## config.mk

```make
export PLATFORM = asap7
export DESIGN_NAME = tile_sequencer_flat
export DESIGN_NICKNAME = d
export VERILOG_FILES = /design/src/rtl/tile_sequencer_if.sv /design/src/rtl/tile_sequencer.sv /design/src/flat_wrapper.sv
export SDC_FILE = /design/constraint.sdc
export NUM_CORES = 1
export LEC_CHECK = 0
export BUFFER_PORTS_ARGS = -buffer_cell BUFx2_ASAP7_75t_R
export CAP_MARGIN = 5
export CORE_UTILIZATION = 31
export CORNER = TC
export DETAILED_ROUTE_END_ITERATION = 10
export GPL_ROUTABILITY_DRIVEN = 0
export SLEW_MARGIN = 20
export SYNTH_ARGS = -nofsm -noshare
export SYNTH_HDL_FRONTEND = slang
export SYNTH_SLANG_ARGS = --single-unit
```

## constraint.sdc

```tcl
# times in ps, capacitances in fF
create_clock -name clk -period 790 [get_ports clk]
set_input_delay 158 -clock clk [delete_from_list [all_inputs] [get_ports clk]]
set_output_delay 158 -clock clk [all_outputs]
set_load 2 [all_outputs]
```

## src/rtl/tile_sequencer_if.sv

```systemverilog
// tile_sequencer_if: control/status bundle between the decoder, buffers, array, accumulator and tile_sequencer.
// master: start, k_tiles, w_avail, if_avail, acc_done out; read strobes, switch, first, last, busy, done, tile_idx in.
// slave: the mirror image, used by tile_sequencer.
interface tile_sequencer_if #(
  parameter int KT_W = 5
);
  logic start;
  logic [KT_W-1:0] k_tiles;
  logic w_avail;
  logic if_avail;
  logic acc_done;
  logic w_buffer_read;
  logic if_buffer_read;
  logic switch;
  logic first;
  logic last;
  logic busy;
  logic done;
  logic [KT_W-1:0] tile_idx;
  modport master (
    output start, k_tiles, w_avail, if_avail, acc_done,
    input w_buffer_read, if_buffer_read, switch, first, last, busy, done, tile_idx
  );
  modport slave (
    input start, k_tiles, w_avail, if_avail, acc_done,
    output w_buffer_read, if_buffer_read, switch, first, last, busy, done, tile_idx
  );
endinterface

```

## src/rtl/tile_sequencer.sv

```systemverilog
// tile_sequencer: FSM that loads weight tiles, streams input tiles, drains the systolic array and waits for the accumulator.
// Ports: clk, rst (sync, active-low), bus (tile_sequencer_if.slave: start/k_tiles/w_avail/if_avail/acc_done in;
// w_buffer_read/if_buffer_read/switch/first/last/busy/done/tile_idx out).
// Option: define TILE_PRELOAD_EN to preload the next tile's weights while the current tile streams.
module tile_sequencer #(
  parameter int SYS_ROWS = 4,
  parameter int SYS_COLS = 4,
  parameter int A_ROWS = 8,
  parameter int KT_W = 5
) (
  input logic clk,
  input logic rst,
  tile_sequencer_if.slave bus
);
  localparam int DRAIN_N = SYS_ROWS + SYS_COLS - 1;
  localparam int MAXC = A_ROWS > DRAIN_N ? A_ROWS : DRAIN_N;
  localparam int CW = $clog2(MAXC + 1);
  localparam logic [CW-1:0] R_LAST = CW'(SYS_ROWS - 1);
  localparam logic [CW-1:0] A_LAST = CW'(A_ROWS - 1);
  localparam logic [CW-1:0] D_LAST = CW'(DRAIN_N - 1);
  typedef enum logic [2:0] {IDLE, LOAD_W, SWAP, STREAM, DRAIN, WAIT_ACC} state_t;
  state_t state, state_n;
  logic [CW-1:0] cnt, cnt_n;
  logic [KT_W-1:0] kt, tile_idx;
  logic done_r, last_t, w_rd, if_rd, pre_rd;
`ifdef TILE_PRELOAD_EN
  localparam int SW = $clog2(SYS_ROWS + 1);
  localparam logic [SW-1:0] SH_FULL = SW'(SYS_ROWS);
  logic [SW-1:0] sh, sh_n;
`endif
  always_comb begin
    last_t = tile_idx == kt - KT_W'(1);
    w_rd = state == LOAD_W && bus.w_avail;
    if_rd = state == STREAM && bus.if_avail;
    pre_rd = 1'b0;
`ifdef TILE_PRELOAD_EN
    pre_rd = state == STREAM && !last_t && sh != SH_FULL && bus.w_avail;
    sh_n = sh + SW'(pre_rd);
`endif
    state_n = state;
    cnt_n = cnt;
    case (state)
      IDLE: if (bus.start) begin
        state_n = LOAD_W;
        cnt_n = '0;
      end
      LOAD_W: if (w_rd) begin
        cnt_n = cnt == R_LAST ? '0 : cnt + CW'(1);
        state_n = cnt == R_LAST ? SWAP : LOAD_W;
      end
      SWAP: state_n = STREAM;
      STREAM: if (if_rd) begin
        cnt_n = cnt == A_LAST ? '0 : cnt + CW'(1);
        state_n = cnt != A_LAST ? STREAM : last_t ? DRAIN : LOAD_W;
`ifdef TILE_PRELOAD_EN
        // a full shadow load skips LOAD_W; a partial one resumes LOAD_W where it stopped
        if (cnt == A_LAST && !last_t) begin
          state_n = sh_n == SH_FULL ? SWAP : LOAD_W;
          cnt_n = sh_n == SH_FULL ? '0 : CW'(sh_n);
        end
`endif
      end
      DRAIN: begin
        cnt_n = cnt == D_LAST ? '0 : cnt + CW'(1);
        state_n = cnt == D_LAST ? WAIT_ACC : DRAIN;
      end
      WAIT_ACC: state_n = bus.acc_done ? IDLE : WAIT_ACC;
      default: state_n = IDLE;
    endcase
  end
  always_ff @(posedge clk) begin
    if (!rst) begin
      state <= IDLE;
      cnt <= '0;
      kt <= '0;
      tile_idx <= '0;
      done_r <= 1'b0;
`ifdef TILE_PRELOAD_EN
      sh <= '0;
`endif
    end else begin
      state <= state_n;
      cnt <= cnt_n;
      done_r <= state == WAIT_ACC && bus.acc_done;
      if (state == IDLE && bus.start) begin
        kt <= bus.k_tiles == '0 ? KT_W'(1) : bus.k_tiles;
        tile_idx <= '0;
      end else if (state == STREAM && state_n != STREAM && !last_t) begin
        tile_idx <= tile_idx + KT_W'(1);
      end
`ifdef TILE_PRELOAD_EN
      sh <= state == STREAM && state_n == STREAM ? sh_n : '0;
`endif
    end
  end
  assign bus.w_buffer_read = w_rd | pre_rd;
  assign bus.if_buffer_read = if_rd;
  assign bus.switch = state == SWAP;
  assign bus.first = state == STREAM && tile_idx == '0;
  assign bus.last = state == STREAM && last_t;
  assign bus.busy = state != IDLE;
  assign bus.done = done_r;
  assign bus.tile_idx = tile_idx;
endmodule

```

## src/flat_wrapper.sv

```systemverilog
// flat-port wrapper written by rule: the top's interface ports become plain ports
module tile_sequencer_flat 
#(
  parameter int SYS_ROWS = 4,
  parameter int SYS_COLS = 4,
  parameter int A_ROWS = 8,
  parameter int KT_W = 5
)
  (clk, rst, bus_start, bus_k_tiles, bus_w_avail, bus_if_avail, bus_acc_done, bus_w_buffer_read, bus_if_buffer_read, bus_switch, bus_first, bus_last, bus_busy, bus_done, bus_tile_idx);
  tile_sequencer_if #(.KT_W(KT_W)) bus_i ();
  input logic clk;
  input logic rst;
  input wire logic [$bits(bus_i.start)-1:0] bus_start;
  input wire logic [$bits(bus_i.k_tiles)-1:0] bus_k_tiles;
  input wire logic [$bits(bus_i.w_avail)-1:0] bus_w_avail;
  input wire logic [$bits(bus_i.if_avail)-1:0] bus_if_avail;
  input wire logic [$bits(bus_i.acc_done)-1:0] bus_acc_done;
  output wire logic [$bits(bus_i.w_buffer_read)-1:0] bus_w_buffer_read;
  output wire logic [$bits(bus_i.if_buffer_read)-1:0] bus_if_buffer_read;
  output wire logic [$bits(bus_i.switch)-1:0] bus_switch;
  output wire logic [$bits(bus_i.first)-1:0] bus_first;
  output wire logic [$bits(bus_i.last)-1:0] bus_last;
  output wire logic [$bits(bus_i.busy)-1:0] bus_busy;
  output wire logic [$bits(bus_i.done)-1:0] bus_done;
  output wire logic [$bits(bus_i.tile_idx)-1:0] bus_tile_idx;
  assign bus_i.start = bus_start;
  assign bus_i.k_tiles = bus_k_tiles;
  assign bus_i.w_avail = bus_w_avail;
  assign bus_i.if_avail = bus_if_avail;
  assign bus_i.acc_done = bus_acc_done;
  assign bus_w_buffer_read = bus_i.w_buffer_read;
  assign bus_if_buffer_read = bus_i.if_buffer_read;
  assign bus_switch = bus_i.switch;
  assign bus_first = bus_i.first;
  assign bus_last = bus_i.last;
  assign bus_busy = bus_i.busy;
  assign bus_done = bus_i.done;
  assign bus_tile_idx = bus_i.tile_idx;
  tile_sequencer #(.SYS_ROWS(SYS_ROWS), .SYS_COLS(SYS_COLS), .A_ROWS(A_ROWS), .KT_W(KT_W)) u_core (.clk(clk), .rst(rst), .bus(bus_i));
endmodule
```

# Word-level counts from Yosys, hierarchy flattened
# Cells that the tools add are included.
dict set report totals {
  wordCells 56
  inputBits 11
  out_inout_bits 12
  reg_bits 18
}
dict set report op_classes {
  addsub 3
  bitwise 1
  n_reduce_logical 16
  eq_ne 14
  n_mux 17
}
# operator count
set ops {}
lappend ops {{$mux W4} 6}
lappend ops {{$mux W3} 6}
lappend ops {{$pmux W3 S6} 1}
lappend ops {{$pmux W4 S4} 1}
lappend ops {{$logic_not A5 Y1} 2}
lappend ops {{$eq A4 B3 Y1 const B} 2}
lappend ops {{$logic_and A1 B1 Y1} 8}
lappend ops {{$eq A3 B2 Y1 const B} 2}
lappend ops {{$eq A3 B3 Y1 const B} 2}
lappend ops {{$add A5 B1 Y5 const B} 1}
lappend ops {{$eq A5 B5 Y1} 1}
lappend ops {{$mux W5} 1}
lappend ops {{$sub A5 B1 Y5 const B} 1}
lappend ops {{$add A4 B1 Y4 const B} 1}
lappend ops {{$eq A4 B2 Y1 const B} 1}
lappend ops {{$ne A2 B2 Y1 const B} 2}
lappend ops {{$ne A4 B3 Y1 const B} 1}
lappend ops {{$reduce_and A4 Y1} 1}
lappend ops {{$reduce_bool A4 Y1} 1}
lappend ops {{$eq A3 B1 Y1 const B} 1}
lappend ops {{$logic_not A3 Y1} 1}
lappend ops {{$ne A3 B2 Y1 const B} 1}
lappend ops {{$reduce_bool A3 Y1} 1}
lappend ops {{$mux W2} 1}
lappend ops {{other kinds (5)} 5}

# Logic depth before layout (Yosys ltp)
# Gate-level depths: netlist (run 1).
dict set report logic_depth {
  depth_word 9
  mapped_depth 9
  ltp_nobuf 6
}

# Least setup slack after synthesis (run 1)
# No wires, ideal clock.
dict set report synth_path {
  path_type {reg-to-output}
  from {register u_core.tile_idx[4] (netlist: u_core.bus.tile_idx[4])}
  to {output port bus_last}
  path_buffers 0
  path_stages_with_launch 6
  t_required_ps 632.0
  setup_slack_ps 407.0
  t_arrival_ps 225.0
  cell_sequence {DFFHQNx1 XOR2x2 OR4x1 OA211x2 AOI21x1 AND2x2}
}
dict set report synth_between {
  elab_chain_cells 2
}
# element line
set synth_rtl {}
lappend synth_rtl {{start, declared} tile_sequencer.sv:24} ;# logic [KT_W-1:0] kt, tile_idx;
lappend synth_rtl {{start signal, assigned} tile_sequencer.sv:89} ;# tile_idx <= tile_idx + KT_W'(1);
lappend synth_rtl {{$eq A5 B5 Y1} tile_sequencer.sv:32} ;# last_t = tile_idx == kt - KT_W'(1);
lappend synth_rtl {{$logic_and A1 B1 Y1} tile_sequencer.sv:100} ;# assign bus.last = state == STREAM && last_t;
lappend synth_rtl {{end, declared} flat_wrapper.sv:22} ;# output wire logic [$bits(bus_i.last)-1:0] bus_last;
# Every way passes these cells.

# Worst setup path in the final report (run 1)
# Ends and elaborated chain as after synthesis.

==> metrics.txt, run 1 <==
outcome=completed; WL per Instance=roughly 1.6 um; finished layout cell area=21.4 um2; final non-filler cell total=between 200 and 250; Fin Setup TNS=0 ps; H-Tree Level Count=1; sequential power share=0.507; WL M2=162 um; vias=between 1k and 1.5k; power per cell area=~2800 nW/um2; M4 WL=between 30 and 40 um; Rel. slew slack=0.724; CTS root buffer=BUFx2; Critical Path RT=about 630 ps; Post-synth top flop=DFFHQNx1; reg-to-reg endpoint=u_core.cnt[3]$_SDFFE_PN0P_; CTS tree=built; Netlist Area Pre-Place=approximately 19 um2; min Tclk post-route=around 470 ps; crit path DAT=313 ps; drt pass-1 iters=2; Starting DRT DRC Count=24; Clk pwr share=0.268; syn_nets=between 150 and 200; vias in the first global route=between 1k and 1.5k; Synth Warn #=1; Area after DPL=approximately 21 um2; Least-Margin Pin Slew=approximately 90 ps; max-slew violations=0; final worst-path cycle share=0.596; Die Wd=~10 um; Sink Count=18; Skew-Pair Late Insertion Delay=about 47 ps; placed cells=between 200 and 250; WHS=roughly 68 ps; share of cells above drive strength 1=0.360; post-CTS sizing=0; antenna-violating nets left=0; R2R Setup Slk=roughly 470 ps; Total Wirelength=~370 um; top fanout value on the critical path=5; Post-Syn Instances=160; total of max-cap violations=0; DRC viols=0; Avg Inst Size Synth=between 0.1 and 0.15 um2; Hold EP=u_core.bus.tile_idx[0]$_SDFFE_PP0P_; # Post-CTS Setup Buffers=0; hpwl dp=approximately 280 um; RSZ-0062 raised after global routing=no; R2R depth=6; Logic pwr share=0.225; Min-Delay Startpoint=u_core.bus.tile_idx[0]$_SDFFE_PP0P_; first-pass GRT wire length=about 620 um; Final Hold Vio Count=0; Die H=roughly 9.8 um; vias per cell=6.31; gr usage total=0.0491; num rows=28; count of different cell masters after synthesis=30; maximum root-to-sink buffer count=2; GR Overflow Total=0; Clock transition at path regs=36 ps; most frequent cells in the layout=BUFx2 (25), DFFHQNx1 (18), INVx1 (14); NetSw=18.0 uW; # IOs=23; Peak Freq=about 2.1 GHz; reg2reg start=u_core.state[1]$_SDFF_PN0_; Starting Density=0.323; antenna cell count=0; final setup fails=0; Sw Share=0.304; area delta synth->final=13.4%; cts hold-fix bufs=0; largest net degree at the start of global routing=16; kind of critical path=reg -> out; total CTS buffers=3; async set-reset flop share out of synthesis=0; Int Pwr=41.2 uW; Min-Delay Path Class=reg -> reg; Max IR drop VDD=between 500 and 600 uV; Fin Clk Skew=approximately 3.2 ps; Critical Path Source Type=flip-flop; Core Area=between 50 and 60 um2; DIE AREA=about 96 um2; # port buffers=22; sequential fraction of the synthesis area=0.279; leading cell type in the layout, fill and taps excluded=BUFx2; Worst Setup End Kind=output pin; Synth Register Bits=18; WHS Path Cells=1; fin nets=roughly 190; total power=59.1 uW; M3 wire len=approximately 160 um; LEAKAGE=18.1 nW
[cell type report]
cell class,count,area [um2]
clock buffer,4,0.335
fill,297,37.0
multi-input combinational,114,11.7
tap,56,1.63
timing repair buffer,22,1.60
sequential,18,5.25
inverter,17,0.802
[flip-flops by register name (all words and copies together), names as in the netlist]
signal / cells
u_core.bus.tile_idx: 5
u_core.kt: 5
u_core.cnt: 4
u_core.state: 3
u_core.bus.done: 1
[worst max path at each step]
| stage | start | endpoint | slack, ps |
|---|---|---|---|
| after floorplan | u_core.bus.tile_idx[4]$_SDFFE_PP0P_ | bus_last | 407 |
| after global placement | u_core.bus.tile_idx[4]$_SDFFE_PP0P_ | bus_last | 383 |
| after detailed placement | u_core.bus.tile_idx[4]$_SDFFE_PP0P_ | bus_last | 380 |
| after CTS | u_core.bus.tile_idx[4]$_SDFFE_PP0P_ | bus_last | 321 |
| after global routing | u_core.bus.tile_idx[4]$_SDFFE_PP0P_ | bus_last | 310 |
| final | u_core.bus.tile_idx[4]$_SDFFE_PP0P_ | bus_last | 319 |
[metal layers]
| metal | global-route usage | share of wire |
|---|---|---|
| M5 | 0.0218 | 0.035 |
| M7 | 0 | 0 |
| M4 | 0.00922 | 0.084 |
| M6 | 0 | 0 |
| M2 | 0.126 | 0.44 |
| M3 | 0.0837 | 0.43 |
[metrics by stage]
| stage | utilization | setup slack [ps] |
|---|---|---|
| floorplan | - | 407 |
| global placement | 0.360 | 383 |
| detailed placement | 0.360 | 380 |
| CTS | 0.366 | 321 |
| global route | 0.366 | 310 |
| finish | 0.366 | 319 |
[power groups by stage]
stage,sequential [mW],combinational [mW],clock (mW)
floorplan,0.0302,0.0131,0
global placement,0.0312,0.0133,0
detailed placement,0.0312,0.0133,0
CTS,0.0300,0.0133,0.0160
global route,0.0301,0.0141,0.0165
finish,0.0300,0.0133,0.0159
[critical path, stage by stage, from the launching register on]
cell,delay [ps]
DFFHQNx1,75
XOR2x2,39
OR4x1,38
OA211x2,39
AOI21x1,23
AND2x2,28
BUFx2,21
[cells in the mapped netlist (2+ instances only)]
library cell	n	area (um2)
DFFHQNx1	18	5.25
NAND3x1	2	0.321
AND3x1	12	1.05
OR2x2	4	0.350
OAI21x1	3	0.350
INVx2	2	0.117
AND2x2	11	0.962
OA21x2	3	0.306
XOR2x2	3	0.481
AND4x1	8	0.816
AO21x1	11	0.962
BUFx3	2	0.175
AOI21x1	9	1.05
OR4x1	5	0.510
BUFx6f	3	0.437
BUFx2	6	0.437
INVx1	14	0.612
AND5x1	3	0.350
NAND2x1	13	1.14
OR3x1	5	0.437
OA211x2	9	1.05
NOR2x1	6	0.525
[cells by family after synthesis]
family / share of synthesized area
xor+xnor: 0.0341
simple gates: 0.370
compound gates: 0.219
flops: 0.279
buf+inv: 0.0983
Note: power is estimated with default switching activity, not from simulation.
==> run 2, diff against run 1 <==
==> constraint.sdc (replaced) <==
# times in ps, capacitances in fF
create_clock -name clk -period 380 [get_ports clk]
set_input_delay 76 -clock clk [delete_from_list [all_inputs] [get_ports clk]]
set_output_delay 76 -clock clk [all_outputs]
set_load 2 [all_outputs]
==> run 2 against run 1 <==
Flip-flop and latch count is the same. Utilization grew 0.87 points. Die area is the same. Critical path depth is the same. Critical endpoint unchanged.
==> metrics.txt, run 2 (synthesis gave the netlist of run 1 again) <==
Starting DRT DRC Count=12 (-50%); num rows=28 (unchanged); gr usage total=0.0480 (-0.00111); Fin Setup TNS=0 ps (unchanged); CTS root buffer=BUFx2; Worst Setup End Kind=output pin; WL M2=166 um (+2.5%); # port buffers=22 (unchanged); Sink Count=18 (unchanged); final setup fails=0 (unchanged); drt pass-1 iters=2 (unchanged); M4 WL=36 um (+16%); fin nets=194 (+3.7%); Clock transition at path regs=32 ps (-4 ps); kind of critical path=reg -> out; R2R depth=6 (unchanged); leading cell type in the layout, fill and taps excluded=BUFx2; share of cells above drive strength 1=0.387 (+0.0267); area delta synth->final=16.1%; Rel. slew slack=0.733 (+0.00914); first-pass GRT wire length=607 um (-1.9%); DIE AREA=95.9 um2 (unchanged); DRC viols=0 (unchanged); vias per cell=6.44 (+2.1%); final non-filler cell total=237 (+2.6%); Skew-Pair Late Insertion Delay=46 ps (about the same); Critical Path Source Type=flip-flop; vias in the first global route=1,335 (+2.1%); Die H=9.80 um (unchanged); antenna cell count=0 (unchanged); Total Wirelength=385 um (+4.9%); outcome=completed; Core Area=58.4 um2 (unchanged); # IOs=23 (unchanged); total CTS buffers=3 (unchanged); WL per Instance=1.62 um (+2.2%); largest net degree at the start of global routing=16 (unchanged); Least-Margin Pin Slew=85.3 ps (-2.92 ps); top fanout value on the critical path=4 (-1); Die Wd=9.80 um (unchanged); hpwl dp=291 um (+3.3%); H-Tree Level Count=1 (unchanged); Fin Clk Skew=3.67 ps (+0.450 ps); most frequent cells in the layout=BUFx2 (25), DFFHQNx1 (17), INVx1 (14); R2R Setup Slk=76 ps (-394 ps); biggest regs=u_core.bus.tile_idx: 5 flops, u_core.kt: 5 flops, u_core.cnt: 4 flops; power per cell area=5410 nW/um2 (+95%); fillcell total=326 (+9.8%); final worst-path cycle share=0.981; Max IR drop VDD=1160 uV (+98%); Finished Core Util=0.375 (+0.00874); Peak Freq=around 2.7 GHz; vias=1,526 (+4.7%); LEAKAGE=19.1 nW (+5.7%); Min-Delay Path Class=in -> reg; antenna-violating nets left=0 (unchanged); total of max-cap violations=0 (unchanged); WHS Path Cells=2 (+1); crit path DAT=297 ps (-16 ps); finished layout cell area=21.9 um2 (+2.4%); CTS tree=built; M3 wire len=173 um (+9.5%); maximum root-to-sink buffer count=2 (unchanged); min Tclk post-route=approximately 370 ps; Area after DPL=21.2 um2 (+0.83%); GR Overflow Total=0 (unchanged); RSZ-0062 raised after global routing=no; placed cells=229 (+0.88%); Starting Density=0.323 (unchanged); total power=118 uW (+100%); Final Hold Vio Count=0 (unchanged); max-slew violations=0 (unchanged); Critical Path RT=304 ps (-328 ps)
==> run 2: cell count changes in the layout (fill, tap and decap cells not counted), sizes merged <==
cell,before,now
BUF,26,32
==> run 2: where the power goes <==
part	internal [mW]	switching, mW	total [mW]
logic	0.0159	0.0151	0.0310
registers	0.0584	0.00289	0.0613
clock network	0.00827	0.0176	0.0259
total	0.0826	0.0356	0.118
==> run 2: metrics by stage <==
step	hold WS (ps)	worst slack [ps]
after global routing	40.2	0.255
after floorplan	63.3	79.0
final	42.4	7.39
after CTS	42.2	2.18
after detailed placement	69.9	50.9
after global placement	70.0	54.1
==> run 2: final timing paths <==
kind / end / start
min reg2reg: u_core.bus.tile_idx[0]$_SDFFE_PP0P_ / u_core.bus.tile_idx[0]$_SDFFE_PP0P_
min: u_core.bus.done$_SDFF_PN0_ / bus_acc_done
max reg2reg: u_core.cnt[3]$_SDFFE_PN0P_ / u_core.state[2]$_SDFF_PN0_
max: bus_last / u_core.kt[4]$_SDFFE_PN0P_
==> run 2: repair_timing <==
item	CTS	global route
endpoints found under the hold margin	0	0
resized for setup	0	1
setup buffers	1	4
hold buffers	0	0
setup endpoints to repair	1	1
==> run 2: layout make-up <==
type,instances,area (um2),area share
timing repair buffer,29,2.22,0.101
clock buffer,3,0.219,0.0100
multi-input combinational,114,11.7,0.537
sequential,18,5.26,0.241
inverter,17,0.802,0.0367
tap,56,1.63,0.0747
==> run 2: layer usage <==
metal,GRT usage,share of wire,up-vias
M1,-,-,604
M2,0.116,0.43,826
M3,0.0856,0.45,85
M4,0.0155,0.094,11
M5,0.0175,0.023,0
M6,0,0,0
M7,0,0,-
==> run 2: worst max-delay path, cell delays in order, from the launching register on <==
cell and delay (ps):
DFFHQNx1 62, XOR2x2 37, OR4x1 39, OA211x2 40
AOI21x1 23, AND2x2 28, BUFx2 21
==> run 3, diff against run 2 <==
--- a/config.mk
+++ b/config.mk
@@ -11,6 +11,7 @@
 export CORNER = TC
 export DETAILED_ROUTE_END_ITERATION = 10
 export GPL_ROUTABILITY_DRIVEN = 0
+export PLACE_DENSITY = 0.53
 export SLEW_MARGIN = 20
 export SYNTH_ARGS = -nofsm -noshare
 export SYNTH_HDL_FRONTEND = slang
==> run 3 against run 2 <==
Clock-buffer cell count grew 1. Register-to-register slack got worse by 4 ps. Clock power grew 24%. Global-route usage about the same. Critical path depth did not move. Critical path type unchanged. Critical endpoint unchanged. Largest cell class unchanged. Largest power group unchanged.
==> metrics.txt, run 3 (synthesis gave the netlist of run 1 again) <==
Skew-Pair Late Insertion Delay=47 ps (about the same); WL M2=169 um (+1.8%); Starting DRT DRC Count=29 (+17); area delta synth->final=16.6%; # IOs=23 (unchanged); antenna-violating nets left=0 (unchanged); num rows=28 (unchanged); Sw Share=0.298 (-0.00250); total of max-cap violations=0 (unchanged); NetSw=37.1 uW (+4.2%); Max IR drop VDD=1300 uV (+12%); leading cell type in the layout, fill and taps excluded=BUFx2; M3 wire len=177 um (+2.3%); Min-Delay Startpoint=bus_acc_done; share of cells above drive strength 1=0.385 (-0.00212); outcome=completed; Logic pwr share=0.246 (-0.016); reg2reg start=u_core.state[2]$_SDFF_PN0_; RSZ-0062 raised after global routing=no; Clock transition at path regs=35 ps (+3 ps); Fin Setup TNS=0 ps (unchanged); CTS root buffer=BUFx2; biggest regs=u_core.bus.tile_idx: 5 flops, u_core.kt: 5 flops, u_core.cnt: 4 flops; Die H=9.80 um (unchanged); max-slew violations=0 (unchanged); Int Pwr=87.1 uW (+5.4%); final worst-path cycle share=0.971 (-0.00968); largest net degree at the start of global routing=16 (unchanged); Worst Setup End Kind=output pin; GR Overflow Total=0 (unchanged); final setup fails=0 (unchanged); DIE AREA=95.9 um2 (unchanged); Sink Count=18 (unchanged); first-pass GRT wire length=609 um (+0.33%); gr usage total=0.0483 (+0.000323); kind of critical path=reg -> out; LEAKAGE=19.3 nW (+0.84%); Final Hold Vio Count=0 (unchanged); min Tclk post-route=369 ps (-3.68 ps); WHS=45.1 ps (+2.64 ps); most frequent cells in the layout=BUFx2 (25), DFFHQNx1 (18), INVx1 (14); vias=1,458 (-4.5%); WL per Instance=1.60 um (-1.5%); Die Wd=9.80 um (unchanged); Fin Clk Skew=3.74 ps (+0.0743 ps); Peak Freq=2.71 GHz (+1.0%); vias in the first global route=1,334 (-0.075%); # port buffers=22 (unchanged); Core Area=58.4 um2 (unchanged); sequential power share=0.494 (-0.025); Starting Density=0.323 (unchanged); total CTS buffers=3 (unchanged); Min-Delay Path Class=in -> reg; Rel. slew slack=0.740 (+0.00619); Clk pwr share=0.259 (+0.040); crit path DAT=293 ps (-4 ps); M4 WL=17 um (-53%); launch point of the worst path=u_core.bus.tile_idx[1]$_SDFFE_PP0P_; DRC viols=0 (unchanged); fin nets=194 (unchanged); drt pass-1 iters=3 (+1); top fanout value on the critical path=7 (+3); Total Wirelength=381 um (-1.0%); post-CTS sizing=0 (unchanged); Critical Path Source Type=flip-flop; H-Tree Level Count=1 (unchanged); Critical Path RT=304 ps (about the same); Least-Margin Pin Slew=83.3 ps (-1.98 ps); CTS tree=built; hpwl dp=297 um (+2.1%); power per cell area=5650 nW/um2 (+4.6%); maximum root-to-sink buffer count=2 (unchanged); antenna cell count=0 (unchanged); vias per cell=6.13 (-4.9%)
-- run 3: cell types whose count changed in the layout (fill, tap and decap cells not counted), sizes merged --
cell	before	now
BUF	32	33
-- run 3: routing by layer --
| metal | vias up | share of wire | global-route usage |
|---|---|---|---|
| M6 | 0 | 0 | 0 |
| M4 | 14 | 0.045 | 0.0113 |
| M5 | 0 | 0.042 | 0.0223 |
| M1 | 605 | - | - |
| M3 | 66 | 0.46 | 0.0885 |
| M7 | - | 0 | 0 |
| M2 | 773 | 0.44 | 0.114 |
-- run 3: final timing paths --
check	to	slack (ps)	cells after the start
setup / recovery	bus_last	11	6
setup reg to reg	u_core.cnt[3]$_SDFFE_PN0P_	72	6
hold / removal	u_core.bus.done$_SDFF_PN0_	45	2
hold reg to reg	u_core.bus.tile_idx[0]$_SDFFE_PP0P_	68	1
-- run 3: stage by stage --
stage	power, mW	util	area (um2)	instances	worst slack, ps
floorplan	0.0901	-	18.8	160	79.0
global placement	0.0928	0.363	21.2	229	53.8
detailed placement	0.0929	0.363	21.2	229	50.9
CTS	0.123	0.370	21.6	234	1.73
global route	0.128	0.376	22.0	238	2.18
finish	0.124	0.376	22.0	238	11.1
-- run 3: area by class of cell --
type | count | area [um2]
clock buffers | 4 | 0.335
fillers | 312 | 36.4
inverters | 17 | 0.802
multi-input cells | 114 | 11.7
flip-flops and latches | 18 | 5.25
well taps | 56 | 1.63
repair buffers | 29 | 2.22
-- run 3: worst max-delay path, cell delays in order (launching register included) --
cell,delay (ps)
DFFHQNx1,84
XOR2x2,41
OR3x1,29
AO21x1,25
AOI21x1,19
AND2x2,26
BUFx2,21
-- run 3: power groups by stage --
stage / clock network [mW] / registers, mW / logic (mW)
after floorplan: 0 / 0.0628 / 0.0272
after global placement: 0 / 0.0640 / 0.0289
after detailed placement: 0 / 0.0640 / 0.0289
after CTS: 0.0322 / 0.0615 / 0.0290
after global routing: 0.0344 / 0.0616 / 0.0319
final: 0.0322 / 0.0614 / 0.0306
-- run 3: timing repair --
item / 4_1_cts / 5_1_grt
setup buffers: 1 / 4
endpoints found under the setup margin: 1 / 1
hold buffers: 0 / 0
pin swaps: 0 / 1
gates cloned: 0 / 0
